==> src/rtl/ecg_sim_pkg.sv <==
// Shared definitions for the ECG simulator scheduler: mode codes, FSM encoding and
// packet field widths.
package ecg_sim_pkg;

   localparam int unsigned FIELD_W = 12;

   localparam logic [2:0] MODE_NORMAL  = 3'd1;
   localparam logic [2:0] MODE_TACHY   = 3'd2;
   localparam logic [2:0] MODE_LOW_HRV = 3'd3;

   typedef enum logic [1:0] {
      StSettle = 2'd0,
      StSample = 2'd1,
      StSend   = 2'd2,
      StWait   = 2'd3
   } state_e;

   // Auto-cycle order: normal -> tachycardia -> low-HRV -> normal.
   function automatic logic [2:0] next_mode(input logic [2:0] mode);
      case (mode)
         MODE_NORMAL: return MODE_TACHY;
         MODE_TACHY:  return MODE_LOW_HRV;
         default:     return MODE_NORMAL;
      endcase
   endfunction

   function automatic logic mode_legal(input logic [2:0] mode);
      return (mode == MODE_NORMAL) || (mode == MODE_TACHY) || (mode == MODE_LOW_HRV);
   endfunction

endpackage

==> src/rtl/ecg_mode_sequencer.sv <==
// Tracks pending mode-change requests (manual or auto-advance) and the per-mode packet
// count; the scheduler FSM applies the pending mode when its sample period ends.
module ecg_mode_sequencer
   import ecg_sim_pkg::*;
#(
   parameter logic [7:0] PKTS_PER_MODE = 8'd3
) (
   input  logic       clk,
   input  logic       rst_n,
   input  logic       auto_en,
   input  logic [2:0] manual_sel,
   input  logic       manual_load,
   input  logic [2:0] cur_sel,
   input  logic       pkt_done,
   input  logic       mode_taken,
   output logic       apply_mode,
   output logic [2:0] new_sel
);

   logic        pending_q, pending_d;
   logic        manual_q, manual_d;
   logic [2:0]  sel_q, sel_d;
   logic [15:0] dwell_q, dwell_d;
   logic        auto_fire;

   // Auto request is level-based on the dwell count; an existing request blocks it.
   assign auto_fire = auto_en && !pending_q && !mode_taken &&
                      (dwell_q == {8'd0, PKTS_PER_MODE});

   always_comb begin
      pending_d = pending_q;
      manual_d  = manual_q;
      sel_d     = sel_q;
      dwell_d   = dwell_q;
      if (pkt_done) dwell_d = dwell_q + 16'd1;
      if (mode_taken) begin
         pending_d = 1'b0;
         manual_d  = 1'b0;
         dwell_d   = '0;
      end
      if (!auto_en && pending_q && !manual_q) pending_d = 1'b0;
      if (auto_fire) begin
         pending_d = 1'b1;
         manual_d  = 1'b0;
         sel_d     = next_mode(cur_sel);
      end
      if (manual_load && mode_legal(manual_sel)) begin
         pending_d = 1'b1;
         manual_d  = 1'b1;
         sel_d     = manual_sel;
      end
   end

   always_ff @(posedge clk or negedge rst_n) begin
      if (!rst_n) begin
         pending_q <= 1'b0;
         manual_q  <= 1'b0;
         sel_q     <= MODE_NORMAL;
         dwell_q   <= '0;
      end else begin
         pending_q <= pending_d;
         manual_q  <= manual_d;
         sel_q     <= sel_d;
         dwell_q   <= dwell_d;
      end
   end

   assign apply_mode = pending_q;
   assign new_sel    = sel_q;

endmodule

==> src/rtl/ecg_sim_scheduler.sv <==
// Sequences the ECG parameter simulator: selects its mode, waits for it to settle and
// delivers periodic tagged snapshots over a valid/ready handshake.
module ecg_sim_scheduler
   import ecg_sim_pkg::*;
#(
   parameter logic [15:0] SETTLE_CYCLES = 16'd52,
   parameter logic [15:0] SAMPLE_PERIOD = 16'd100,
   parameter logic [7:0]  PKTS_PER_MODE = 8'd3
) (
   input  logic               clk,
   input  logic               rst_n,
   input  logic               auto_en,
   input  logic [2:0]         manual_sel,
   input  logic               manual_load,
   input  logic [FIELD_W-1:0] heart_rate,
   input  logic [FIELD_W-1:0] rr_interval,
   input  logic [FIELD_W-1:0] hrv_value,
   output logic [2:0]         data_sel,
   output logic               pkt_valid,
   input  logic               pkt_ready,
   output logic [2:0]         pkt_mode,
   output logic [FIELD_W-1:0] pkt_hr,
   output logic [FIELD_W-1:0] pkt_rr,
   output logic [FIELD_W-1:0] pkt_hrv,
   output logic [15:0]        pkt_count
);

   state_e      state_q;
   logic [15:0] cnt_q;
   logic        handshake;
   logic        period_done;
   logic        mode_taken;
   logic        apply_mode;
   logic [2:0]  new_sel;

   assign handshake   = pkt_valid && pkt_ready;
   assign period_done = (state_q == StWait) && (cnt_q == SAMPLE_PERIOD - 16'd1);
   assign mode_taken  = period_done && apply_mode;

   ecg_mode_sequencer #(
      .PKTS_PER_MODE(PKTS_PER_MODE)
   ) u_seq (
      .clk        (clk),
      .rst_n      (rst_n),
      .auto_en    (auto_en),
      .manual_sel (manual_sel),
      .manual_load(manual_load),
      .cur_sel    (data_sel),
      .pkt_done   (handshake),
      .mode_taken (mode_taken),
      .apply_mode (apply_mode),
      .new_sel    (new_sel)
   );

   always_ff @(posedge clk or negedge rst_n) begin
      if (!rst_n) begin
         state_q   <= StSettle;
         cnt_q     <= '0;
         data_sel  <= MODE_NORMAL;
         pkt_valid <= 1'b0;
         pkt_mode  <= '0;
         pkt_hr    <= '0;
         pkt_rr    <= '0;
         pkt_hrv   <= '0;
         pkt_count <= '0;
      end else begin
         case (state_q)
            StSettle: begin
               if (cnt_q == SETTLE_CYCLES - 16'd1) begin
                  cnt_q   <= '0;
                  state_q <= StSample;
               end else begin
                  cnt_q <= cnt_q + 16'd1;
               end
            end
            StSample: begin
               pkt_hr    <= heart_rate;
               pkt_rr    <= rr_interval;
               pkt_hrv   <= hrv_value;
               pkt_mode  <= data_sel;
               pkt_valid <= 1'b1;
               state_q   <= StSend;
            end
            StSend: begin
               if (handshake) begin
                  pkt_valid <= 1'b0;
                  pkt_count <= pkt_count + 16'd1;
                  state_q   <= StWait;
               end
            end
            StWait: begin
               if (period_done) begin
                  cnt_q <= '0;
                  // Mode only ever changes here, so no packet sees a mid-flight switch.
                  if (apply_mode) begin
                     data_sel <= new_sel;
                     state_q  <= StSettle;
                  end else begin
                     state_q <= StSample;
                  end
               end else begin
                  cnt_q <= cnt_q + 16'd1;
               end
            end
            default: state_q <= StSettle;
         endcase
      end
   end

endmodule

==> config.mk <==
export PLATFORM = ihp-sg13g2
export DESIGN_NAME = ecg_sim_scheduler
export DESIGN_NICKNAME = d
export VERILOG_FILES = /design/src/rtl/ecg_sim_pkg.sv /design/src/rtl/ecg_mode_sequencer.sv /design/src/rtl/ecg_sim_scheduler.sv
export SDC_FILE = /design/constraint.sdc
export NUM_CORES = 1
export LEC_CHECK = 0
export BUFFER_PORTS_ARGS = -buffer_cell sg13g2_buf_4
export CAP_MARGIN = 25
export CELL_PAD_IN_SITES_DETAIL_PLACEMENT = 0
export CELL_PAD_IN_SITES_GLOBAL_PLACEMENT = 1
export CORE_MARGIN = 22
export CORE_UTILIZATION = 40
export DETAILED_ROUTE_END_ITERATION = 8
export GPL_ROUTABILITY_DRIVEN = 0
export PLACE_DENSITY_LB_ADDON = 0.1
export SYNTH_ARGS = -nofsm -noshare
export SYNTH_HDL_FRONTEND = slang
export SYNTH_SLANG_ARGS = --single-unit
==> constraint.sdc <==
create_clock -name clk -period 1.3 [get_ports clk]
set_input_delay 0.39 -clock clk [delete_from_list [all_inputs] [get_ports clk]]
set_output_delay 0.39 -clock clk [all_outputs]
set_load 0.005 [all_outputs]
==> flow_summary.yaml, run 1 <==
layout:
  drive_above_1_share: 0.298
  design_area_sq_mm: 0.0102
  syn2layout_area_growth_pct: 32.0
  instances_no_fill: 510
  antenna_cells: 0
  fin_nets: 555
timing:
  drv_fanout: 1
  period_minus_slack_ns: 1.18
  skew_ns: 0.00522
  slew_violations: 0
  fmax_ghz: 0.844
  relSlewSlack: 0.890
  setup_viol: 0
  finalCritPeriodShare: 0.911
  hold_violations: 0
  worstMarginPinSlew_ns: 0.276
  rsz0062_at_grt: "no"
synthesis:
  seq_area_frac_synth: 0.600
  yosys.cell_types.count: 32
  syn_area_per_cell_sq_um: 21.7
  synth_ff_type: "dfrbpq_1"
  synth_top_cell_area_share: 0.600
  synth.top_cells.by_area: "dfrbpq_1, mux2_1, xnor2_1, xor2_1, nand4_1"
  yosysMostFrequentCell: "dfrbpq_1"
  ys_warn_count: 1
  syn_area_sq_mm: 0.00776
  netlist.top_cell.by_area: "dfrbpq_1"
  synth_commonest_cells: "dfrbpq_1, mux2_1, xnor2_1"
  synth_seq_cells: 95
  synthCells: 358
detailed_routing:
  firstDrtPassIters: 4
  postRouteAntennaNets: 0
  dr_total_vias: 3019
  dr.first_iter.drc_count: 94
  wire_per_inst_microns: 28.2
  routed_wl_microns: 14400
  wl_metal3_microns: 7190
  drc_errors: 0
  routed_via_density: 5.92
  wl_metal4_microns: 26
  drt-metal2-wl_microns: 7170
power_and_ir_drop:
  seqPwrFrac: 0.569
  switchingPower_uw: 1280
  power_density_mw_per_mm2: 746
  switching_share: 0.168
  pwr-share-clk: 0.356
  ir_drop_uv: 20900
  power_leakage_uw: 0.622
  power_frac_comb: 0.075
  intPower_uw: 6350
clocking:
  cts_buffers: 17
  htree_levels: 4
  cts_max_path_buffers: 2
  cts_tree: "done"
  hold_buffers: 0
  clock_latency_ns: 0.29
  cts-root-buf: "buf_8"
  clkTransAtPathRegs_ns: 0.03
  cts_sinks: 95
  post_cts_resize_count: 0
  post_cts.repair.setup_buffers: 0
global_route:
  grt_max_degree: 17
  grt_usage: 0.0595
  grt_pass1_vias: 3319
  grt-ovfl-total: 0
  antenna_found_initial: 0
  grt_pass1_wl_microns: 22400
critical_path:
  crit_arrival_ns: 1.36
  cp_max_fo: 7
  criticalPathCategory: "reg2reg"
  worstPathRequired_ns: 1.47
  cp-start-kind: "register"
  endpoint_kind: "register"
  reg2reg_depth: 6
min_path:
  hold_path.class: "reg2reg"
  hold_depth: 1
die:
  fp.coreArea_sq_mm: 0.0189
  rows: 36
  die_w_microns: 183
  start_util: 0.411
  die_h_microns: 183
  num_io_pins: 103
  nWellTaps: 0
  dieArea_sq_mm: 0.0336
status:
  violations: "max-fanout violations"
  outcome: "finished with violations"
placed_design:
  dpl-instance-area_sq_mm: 0.00949
  place_inst: 492
  place.detailed.hpwl_microns: 11300
  io_buffer_count: 100
flow_run:
  maxCapViolCount: 0
## metal layers
layer | vias to the layer above | global-route usage | part of all wire
Metal5 | - | 0 | 0
Metal4 | 0 | 0 | 0.0018
Metal3 | 10 | 0.104 | 0.50
Metal2 | 1384 | 0.137 | 0.50
Metal1 | 1625 | - | -
## cell families (layout without fill, tap and decap cells)
group	after synthesis	count (layout)	synth area share
XOR/XNOR	47	47	0.0879
buffers and inverters	25	176	0.0262
flip-flops	95	95	0.600
other	1	2	0.000935
AO/OA/AOI/OAI	19	19	0.0232
multiplexers	40	40	0.0935
AND/OR/NAND/NOR	131	131	0.168
## layout make-up
cell class / count / area, sq um
Fill cell: 989 / 8630
Tie cell: 2 / 14.5
Clock inverter: 1 / 5.44
Sequential cell: 95 / 4650
Inverter: 11 / 61.7
Multi-Input combinational cell: 237 / 2890
Clock buffer: 17 / 749
Timing Repair Buffer: 147 / 1860
## power by group through the flow
| stage | combinational (uW) | clock [uW] | sequential, uW |
|---|---|---|---|
| finish | 572 | 2720 | 4350 |
| global route | 636 | 2880 | 4370 |
| CTS | 582 | 2760 | 4350 |
| detailed placement | 580 | 0 | 4380 |
| global placement | 574 | 0 | 4380 |
| floorplan | 305 | 0 | 4340 |
## through the flow
step	total power [uW]	util	setup slack [ns]	TNS, ns	hold slack (ns)
6_report	7640	0.543	0.115	0	0.282
2_1_floorplan	4640	-	0.0707	0	0.264
4_1_cts	7700	0.543	0.120	0	0.268
3_3_place_gp	4950	0.503	-0.0408	-0.126	0.276
3_5_place_dp	4960	0.503	-0.0430	-0.132	0.278
5_1_grt	7890	0.543	0.0157	0	0.257
## critical path, cell delays in order, from the launching register on
cell	delay [ns]
dfrbpq_1	0.26
nand4_1	0.18
buf_2	0.12
buf_1	0.13
nor4_1	0.19
xnor2_1	0.14
nor2_2	0.05
## flip-flops by register name, indices dropped and copies added (netlist names)
signal / flops
u_seq.apply_mode: 1
u_seq.new_sel: 2
pkt_mode: 2
data_sel: 2
u_seq.manual_q: 1
pkt_hrv: 12
u_seq.dwell_q: 16
pkt_hr: 12
cnt_q: 16
pkt_rr: 12
pkt_count: 16
state_q: 2
pkt_valid: 1
## cells in the final DEF (no fill, tap or decap)
master	n
or3_1	1
nor2_2	10
dfrbpq_1	95
and4_1	2
buf_1	30
xor2_1	19
inv_1	11
nor2b_1	6
buf_4	102
nand2_2	1
nand3_1	9
nand3b_1	4
buf_8	3
and2_1	5
mux2_1	40
nor4_2	4
buf_2	13
nor2_1	18
or4_1	3
a21oi_1	5
o21ai_1	12
nor4_1	11
or2_1	2
xnor2_1	28
tielo	2
nand2_1	19
buf_16	16
nand4_1	19
or3_2	2
nand2b_1	2
and3_1	1
nor3_1	12
a21o_1	2
inv_2	1
## worst paths after layout
check | from | endpoint | slack (ns)
setup / recovery | pkt_valid | u_seq.dwell_q[11] | 0.12
hold / removal | pkt_count[15] | pkt_count[15] | 0.28
setup reg to reg | pkt_valid | u_seq.dwell_q[11] | 0.12
hold reg to reg | pkt_count[15] | pkt_count[15] | 0.28
max in group asynchronous | rst_n | pkt_hrv[5] | 0.61
min in group asynchronous | rst_n | pkt_count[8] | 0.32
Power figures use the tool's default switching activity.
==> inputs of run 2 (changes only) <==
CORE_UTILIZATION = 44   (was 40)
clock period = 1.1 ns   (was 1.3 ns; I/O delays follow)
==> run 2 against run 1 <==
Compared with the run above: the flow finishes with violations (max-fanout violations, negative setup slack); routed wire length increased by 3.5%; combinational power increased by 50%; global-route usage increased by 0.39 points; count of clock-buffer cells in the layout increased by 13; fmax increased by 7.3%; critical path type unchanged; largest power group unchanged.
==> flow_summary.yaml, run 2 (synthesis gave the netlist of run 1 again) <==
die:
  die_h_microns: 177
  start_util: 0.456
  num_io_pins: 103
  die_w_microns: 177
  fp.coreArea_sq_mm: 0.0170
  dieArea_sq_mm: 0.0313
  rows: 34
  nWellTaps: 0
detailed_routing:
  drt-metal2-wl_microns: 7660
  dr.first_iter.drc_count: 82
  routed_via_density: 5.59
  wire_per_inst_microns: 26.2
  wl_metal4_microns: 146
  routed_wl_microns: 14900
  wl_metal3_microns: 7080
  postRouteAntennaNets: 0
  firstDrtPassIters: 4
  dr_total_vias: 3173
  drc_errors: 0
  top_layer: "Metal4"
power_and_ir_drop:
  power_leakage_uw: 0.483
  ir_drop_uv: 8190
  power_density_mw_per_mm2: 758
  finalPower_uw: 8060
placed_design:
  place.detailed.hpwl_microns: 11500
  place_inst: 526
  io_buffer_count: 100
clocking:
  clkTransAtPathRegs_ns: 0.04
  cts_tree: "done"
  cts_buffers: 17
  htree_levels: 4
  cts_sinks: 95
  clock_latency_ns: 0.33
  cts-root-buf: "buf_4"
  cts_max_path_buffers: 2
  hold_buffers: 0
timing:
  drv_fanout: 1
  skew_ns: 0.00393
  setup_viol: 1
  worstMarginPinSlew_ns: 0.229
  finalCritPeriodShare: 1.00
  relSlewSlack: 0.909
  period_minus_slack_ns: 1.10
  fmax_ghz: 0.905
  setup_slack_ns: -0.00464
  slew_violations: 0
  rsz0062_at_grt: "yes"
  hold_violations: 0
global_route:
  grt_max_degree: 17
  grt_pass1_vias: 3428
  grt_pass1_wl_microns: 22500
  grt-ovfl-total: 0
  antenna_found_initial: 0
  grt_usage: 0.0634
status:
  outcome: "finished with violations"
  violations: "max-fanout violations, negative setup slack"
flow_run:
  maxCapViolCount: 0
critical_path:
  crit_arrival_ns: 1.32
  reg2reg_depth: 5
  endpoint_kind: "register"
  cp_max_fo: 5
  endpoint: "data_sel[0]"
  r2r-end: "data_sel[0]"
  criticalPathCategory: "reg2reg"
  cp-start-kind: "register"
  regToRegStartpoint: "cnt_q[0]"
  r2r_slack_ns: -0.005
  worstPathRequired_ns: 1.32
  crit_start: "cnt_q[0]"
layout:
  final_common_cell: "buf_4"
  reg_top3: "cnt_q: 16 flops, pkt_count: 16 flops, u_seq.dwell_q: 16 flops"
  instances_no_fill: 568
  antenna_cells: 0
  drive_above_1_share: 0.357
  fin_nets: 600
  syn2layout_area_growth_pct: 37.1
  mostFrequentLayoutCells: "buf_4, dfrbpq_1, buf_1, mux2_1, xnor2_1"
min_path:
  hold_depth: 2
  hold_path.class: "in2reg"
## run 2: final cells by class
type                            instances  area (sq um)
Clock inverter                          1          5.44
Tie cell                                2          14.5
Inverter                               11          61.7
Fill cell                             842          6390
Sequential cell                        95          4680
Clock buffer                           30           486
Multi-Input combinational cell        237          3020
Timing Repair Buffer                  192          2370
## run 2: critical path: stages, from the launching register on
cell and delay, ns:
dfrbpq_2 0.20, nand2_2 0.06, or4_1 0.22, nor4_2 0.18
buf_4 0.16, mux2_1 0.16
## run 2: metal layers
layer   global-route usage  vias up
Metal5                   0        -
Metal1                   -     1734
Metal4                   0        0
Metal2               0.148     1415
Metal3               0.110       24
## run 2: per-stage QoR
step	setup TNS [ns]	hold WS [ns]	area (sq um)	setup slack [ns]	utilization
final	-0.00464	0.189	10600	-0.00464	0.625
after floorplan	-1.40	0.264	7800	-0.129	-
after CTS	-0.0122	0.167	10400	-0.00900	0.610
after detailed placement	-1.61	0.273	9870	-0.110	0.579
after global routing	-0.560	0.142	10600	-0.0733	0.625
after global placement	-1.23	0.274	9870	-0.111	0.579
## run 2: where the power goes
part	total, uW	internal [uW]	switching (uW)
combinational	860	467	394
clock	2100	1230	866
sequential	5100	4970	138
## run 2: worst min path at each step
stage                    from            end
2_1_floorplan   pkt_count[15]  pkt_count[15]
3_3_place_gp    pkt_count[15]  pkt_count[15]
3_5_place_dp    pkt_count[15]  pkt_count[15]
4_1_cts        rr_interval[7]      pkt_rr[7]
5_1_grt          hrv_value[8]     pkt_hrv[8]
6_report       rr_interval[2]      pkt_rr[2]
## run 2: timing repair
action                                  in CTS  in global routing
setup buffers                                3                  8
gates resized for setup                      3                 38
pin swaps                                    3                 13
endpoints found under the setup margin       9                 37
endpoints found under the hold margin        0                  0
==> inputs of run 3 (changes only) <==
ABC_AREA = 1   (was unset)
==> run 3 against run 2 <==
Compared with the run above: the run still ends with max-fanout violations, negative setup slack unresolved; count of clock-buffer cells in the layout is 1 higher; global-route usage up 0.94 points; worst setup slack worse by 0.27 ns; routed wire length is 9.2% higher; via count grew 16%; critical path type unchanged; largest cell class unchanged.
==> flow_summary.yaml, run 3 <==
detailed_routing:
  routed_via_density: 5.15
  drc_errors: 0
  firstDrtPassIters: 4
  postRouteAntennaNets: 0
  dr.first_iter.drc_count: 159
  dr_total_vias: 3671
  routed_wl_microns: 16300
  wire_per_inst_microns: 22.8
synthesis:
  synth_seq_cells: 95
  synthXorXnorAreaFrac: 0.0448
  synth.top_cells.by_area: "dfrbpq_1, mux2_1, inv_1, xnor2_1, nand2_1"
  syn_area_sq_mm: 0.00777
  synthCells: 404
  synth_ff_type: "dfrbpq_1"
  synth_commonest_cells: "dfrbpq_1, inv_1, mux2_1"
  seq_area_frac_synth: 0.599
  netlist.top_cell.by_area: "dfrbpq_1"
  yosys.area_share.simple: 0.175
  synth_compound_area_frac: 0.0453
  syn_area_per_cell_sq_um: 19.2
  yosysMostFrequentCell: "dfrbpq_1"
  ys_warn_count: 1
  yosys.cell_types.count: 27
  muxShareOfSynthArea: 0.0840
  synth_comb_area_leader: "simple AND/OR/NAND/NOR gates"
  synth_top_cell_area_share: 0.599
global_route:
  antenna_found_initial: 0
  grt_pass1_wl_microns: 25700
  grt_usage: 0.0728
  grt_max_degree: 17
  grt_pass1_vias: 3984
  grt-ovfl-total: 0
power_and_ir_drop:
  finalPower_uw: 12400
  ir_drop_uv: 19600
  power_leakage_uw: 0.436
  power_density_mw_per_mm2: 1070
timing:
  hold_ws_ns: 0.177
  slew_violations: 0
  skew_ns: 0.00822
  hold_violations: 0
  drv_fanout: 1
  setup_slack_ns: -0.274
  setup_viol: 38
  period_minus_slack_ns: 1.37
  rsz0062_at_grt: "yes"
  finalCritPeriodShare: 1.25
  worstMarginPinSlew_ns: 0.212
  fmax_ghz: 0.728
  finalSetupTns_ns: -5.36
  relSlewSlack: 0.916
min_path:
  hold_depth: 2
  hold_path.class: "in2reg"
  hp-start: "hrv_value[1]"
  min_to: "pkt_hrv[1]"
critical_path:
  endpoint_kind: "register"
  r2r-end: "pkt_count[12]"
  reg2reg_depth: 16
  crit_arrival_ns: 1.60
  cp-start-kind: "register"
  cp_max_fo: 2
  regToRegStartpoint: "pkt_valid"
  crit_start: "pkt_valid"
  criticalPathCategory: "reg2reg"
  worstPathRequired_ns: 1.33
  r2r_slack_ns: -0.27
die:
  dieArea_sq_mm: 0.0313
  nWellTaps: 0
  die_h_microns: 177
  rows: 34
  fp.coreArea_sq_mm: 0.0170
  start_util: 0.457
  die_w_microns: 177
  num_io_pins: 103
clocking:
  htree_levels: 4
  cts_buffers: 17
  clock_latency_ns: 0.34
  cts_max_path_buffers: 2
  cts_sinks: 95
  cts-root-buf: "buf_4"
  cts_tree: "done"
  hold_buffers: 0
  clkTransAtPathRegs_ns: 0.04
status:
  violations: "max-fanout violations, negative setup slack"
  outcome: "finished with violations"
placed_design:
  place_inst: 634
  place.detailed.hpwl_microns: 12600
  io_buffer_count: 100
layout:
  antenna_cells: 0
  fillers: 808
  final_common_cell: "buf_1"
  mostFrequentLayoutCells: "buf_1, buf_4, dfrbpq_1, inv_1, mux2_1"
  final_core_util: 0.681
  fin_nets: 744
  syn2layout_area_growth_pct: 49.0
  reg_top3: "cnt_q: 16 flops, pkt_count: 16 flops, u_seq.dwell_q: 16 flops"
  drive_above_1_share: 0.372
  instances_no_fill: 713
flow_run:
  maxCapViolCount: 0
[run 3: cell count changes after synthesis, sizes merged, moves of 5 or more]
cell	delta
xnor2	-9
and2	-5
buf	-6
nor4	-10
xor2	-14
a21oi	+11
o21ai	+6
nand4	-11
nor2b	+5
nand2	+34
inv	+44
nor3	+14
[run 3: worst max path at each step]
stage | endpoint | slack [ns] | cells after the start
after CTS | pkt_count[12] | -0.24 | 16
after floorplan | pkt_count[12] | -0.47 | 17
after detailed placement | pkt_count[12] | -0.47 | 17
after global routing | pkt_count[12] | -0.38 | 16
final | pkt_count[12] | -0.27 | 16
after global placement | pkt_count[12] | -0.43 | 17
[run 3: what timing repair did]
action                                  in CTS  in global routing
endpoints found under the setup margin      41                 64
gates resized for setup                     36                 45
hold endpoints to repair                     0                  0
pin swaps                                   26                 29
setup buffers                               76                 21
[run 3: per-layer routing]
metal | vias to the layer above | routed length, microns | GRT usage
Metal1 | 2018 | - | -
Metal4 | 0 | 86 | 0
Metal2 | 1624 | 9480 | 0.194
Metal3 | 29 | 6700 | 0.108
Metal5 | - | 0 | 0
[run 3: cell type report]
class,count,area (sq um),area share
Tie cell,2,14.5,0.00125
Inverter,55,356,0.0307
Sequential cell,95,4690,0.405
Clock buffer,31,494,0.0426
Multi-Input combinational cell,245,2930,0.253
Clock inverter,1,5.44,0.000470
Timing Repair Buffer,284,3100,0.267
[run 3: cell families after synthesis]
kind of cell | count (synthesis)
compound gates | 37
xor+xnor | 24
buf+inv | 63
flops | 95
mux | 36
other cells | 1
simple gates | 148
[run 3: power breakdown]
part | internal (uW) | switching (uW)
clock network | 1240 | 899
registers | 6180 | 392
logic | 2260 | 1440
total | 9680 | 2730
[run 3: per-stage QoR]
step           worst slack, ns  instance area, sq um
2_1_floorplan           -0.469                  7890
3_3_place_gp            -0.434                 10400
6_report                -0.274                 11600
4_1_cts                 -0.245                 11500
3_5_place_dp            -0.473                 10400
5_1_grt                 -0.381                 11600
[run 3: worst max-delay path: stages, from the launching register on]
cell      delay [ns]
dfrbpq_2        0.19
nand2_2         0.06
inv_4           0.03
nand3_1         0.13
inv_4           0.04
nand2_2         0.05
nor2_2          0.07
nand2_2         0.06
nor2b_2         0.07
nand2_2         0.07
nor2b_2         0.07
nand2_2         0.06
nor2_2          0.07
nand2_2         0.06
nor2b_2         0.07
nand2_2         0.06
xnor2_1         0.08
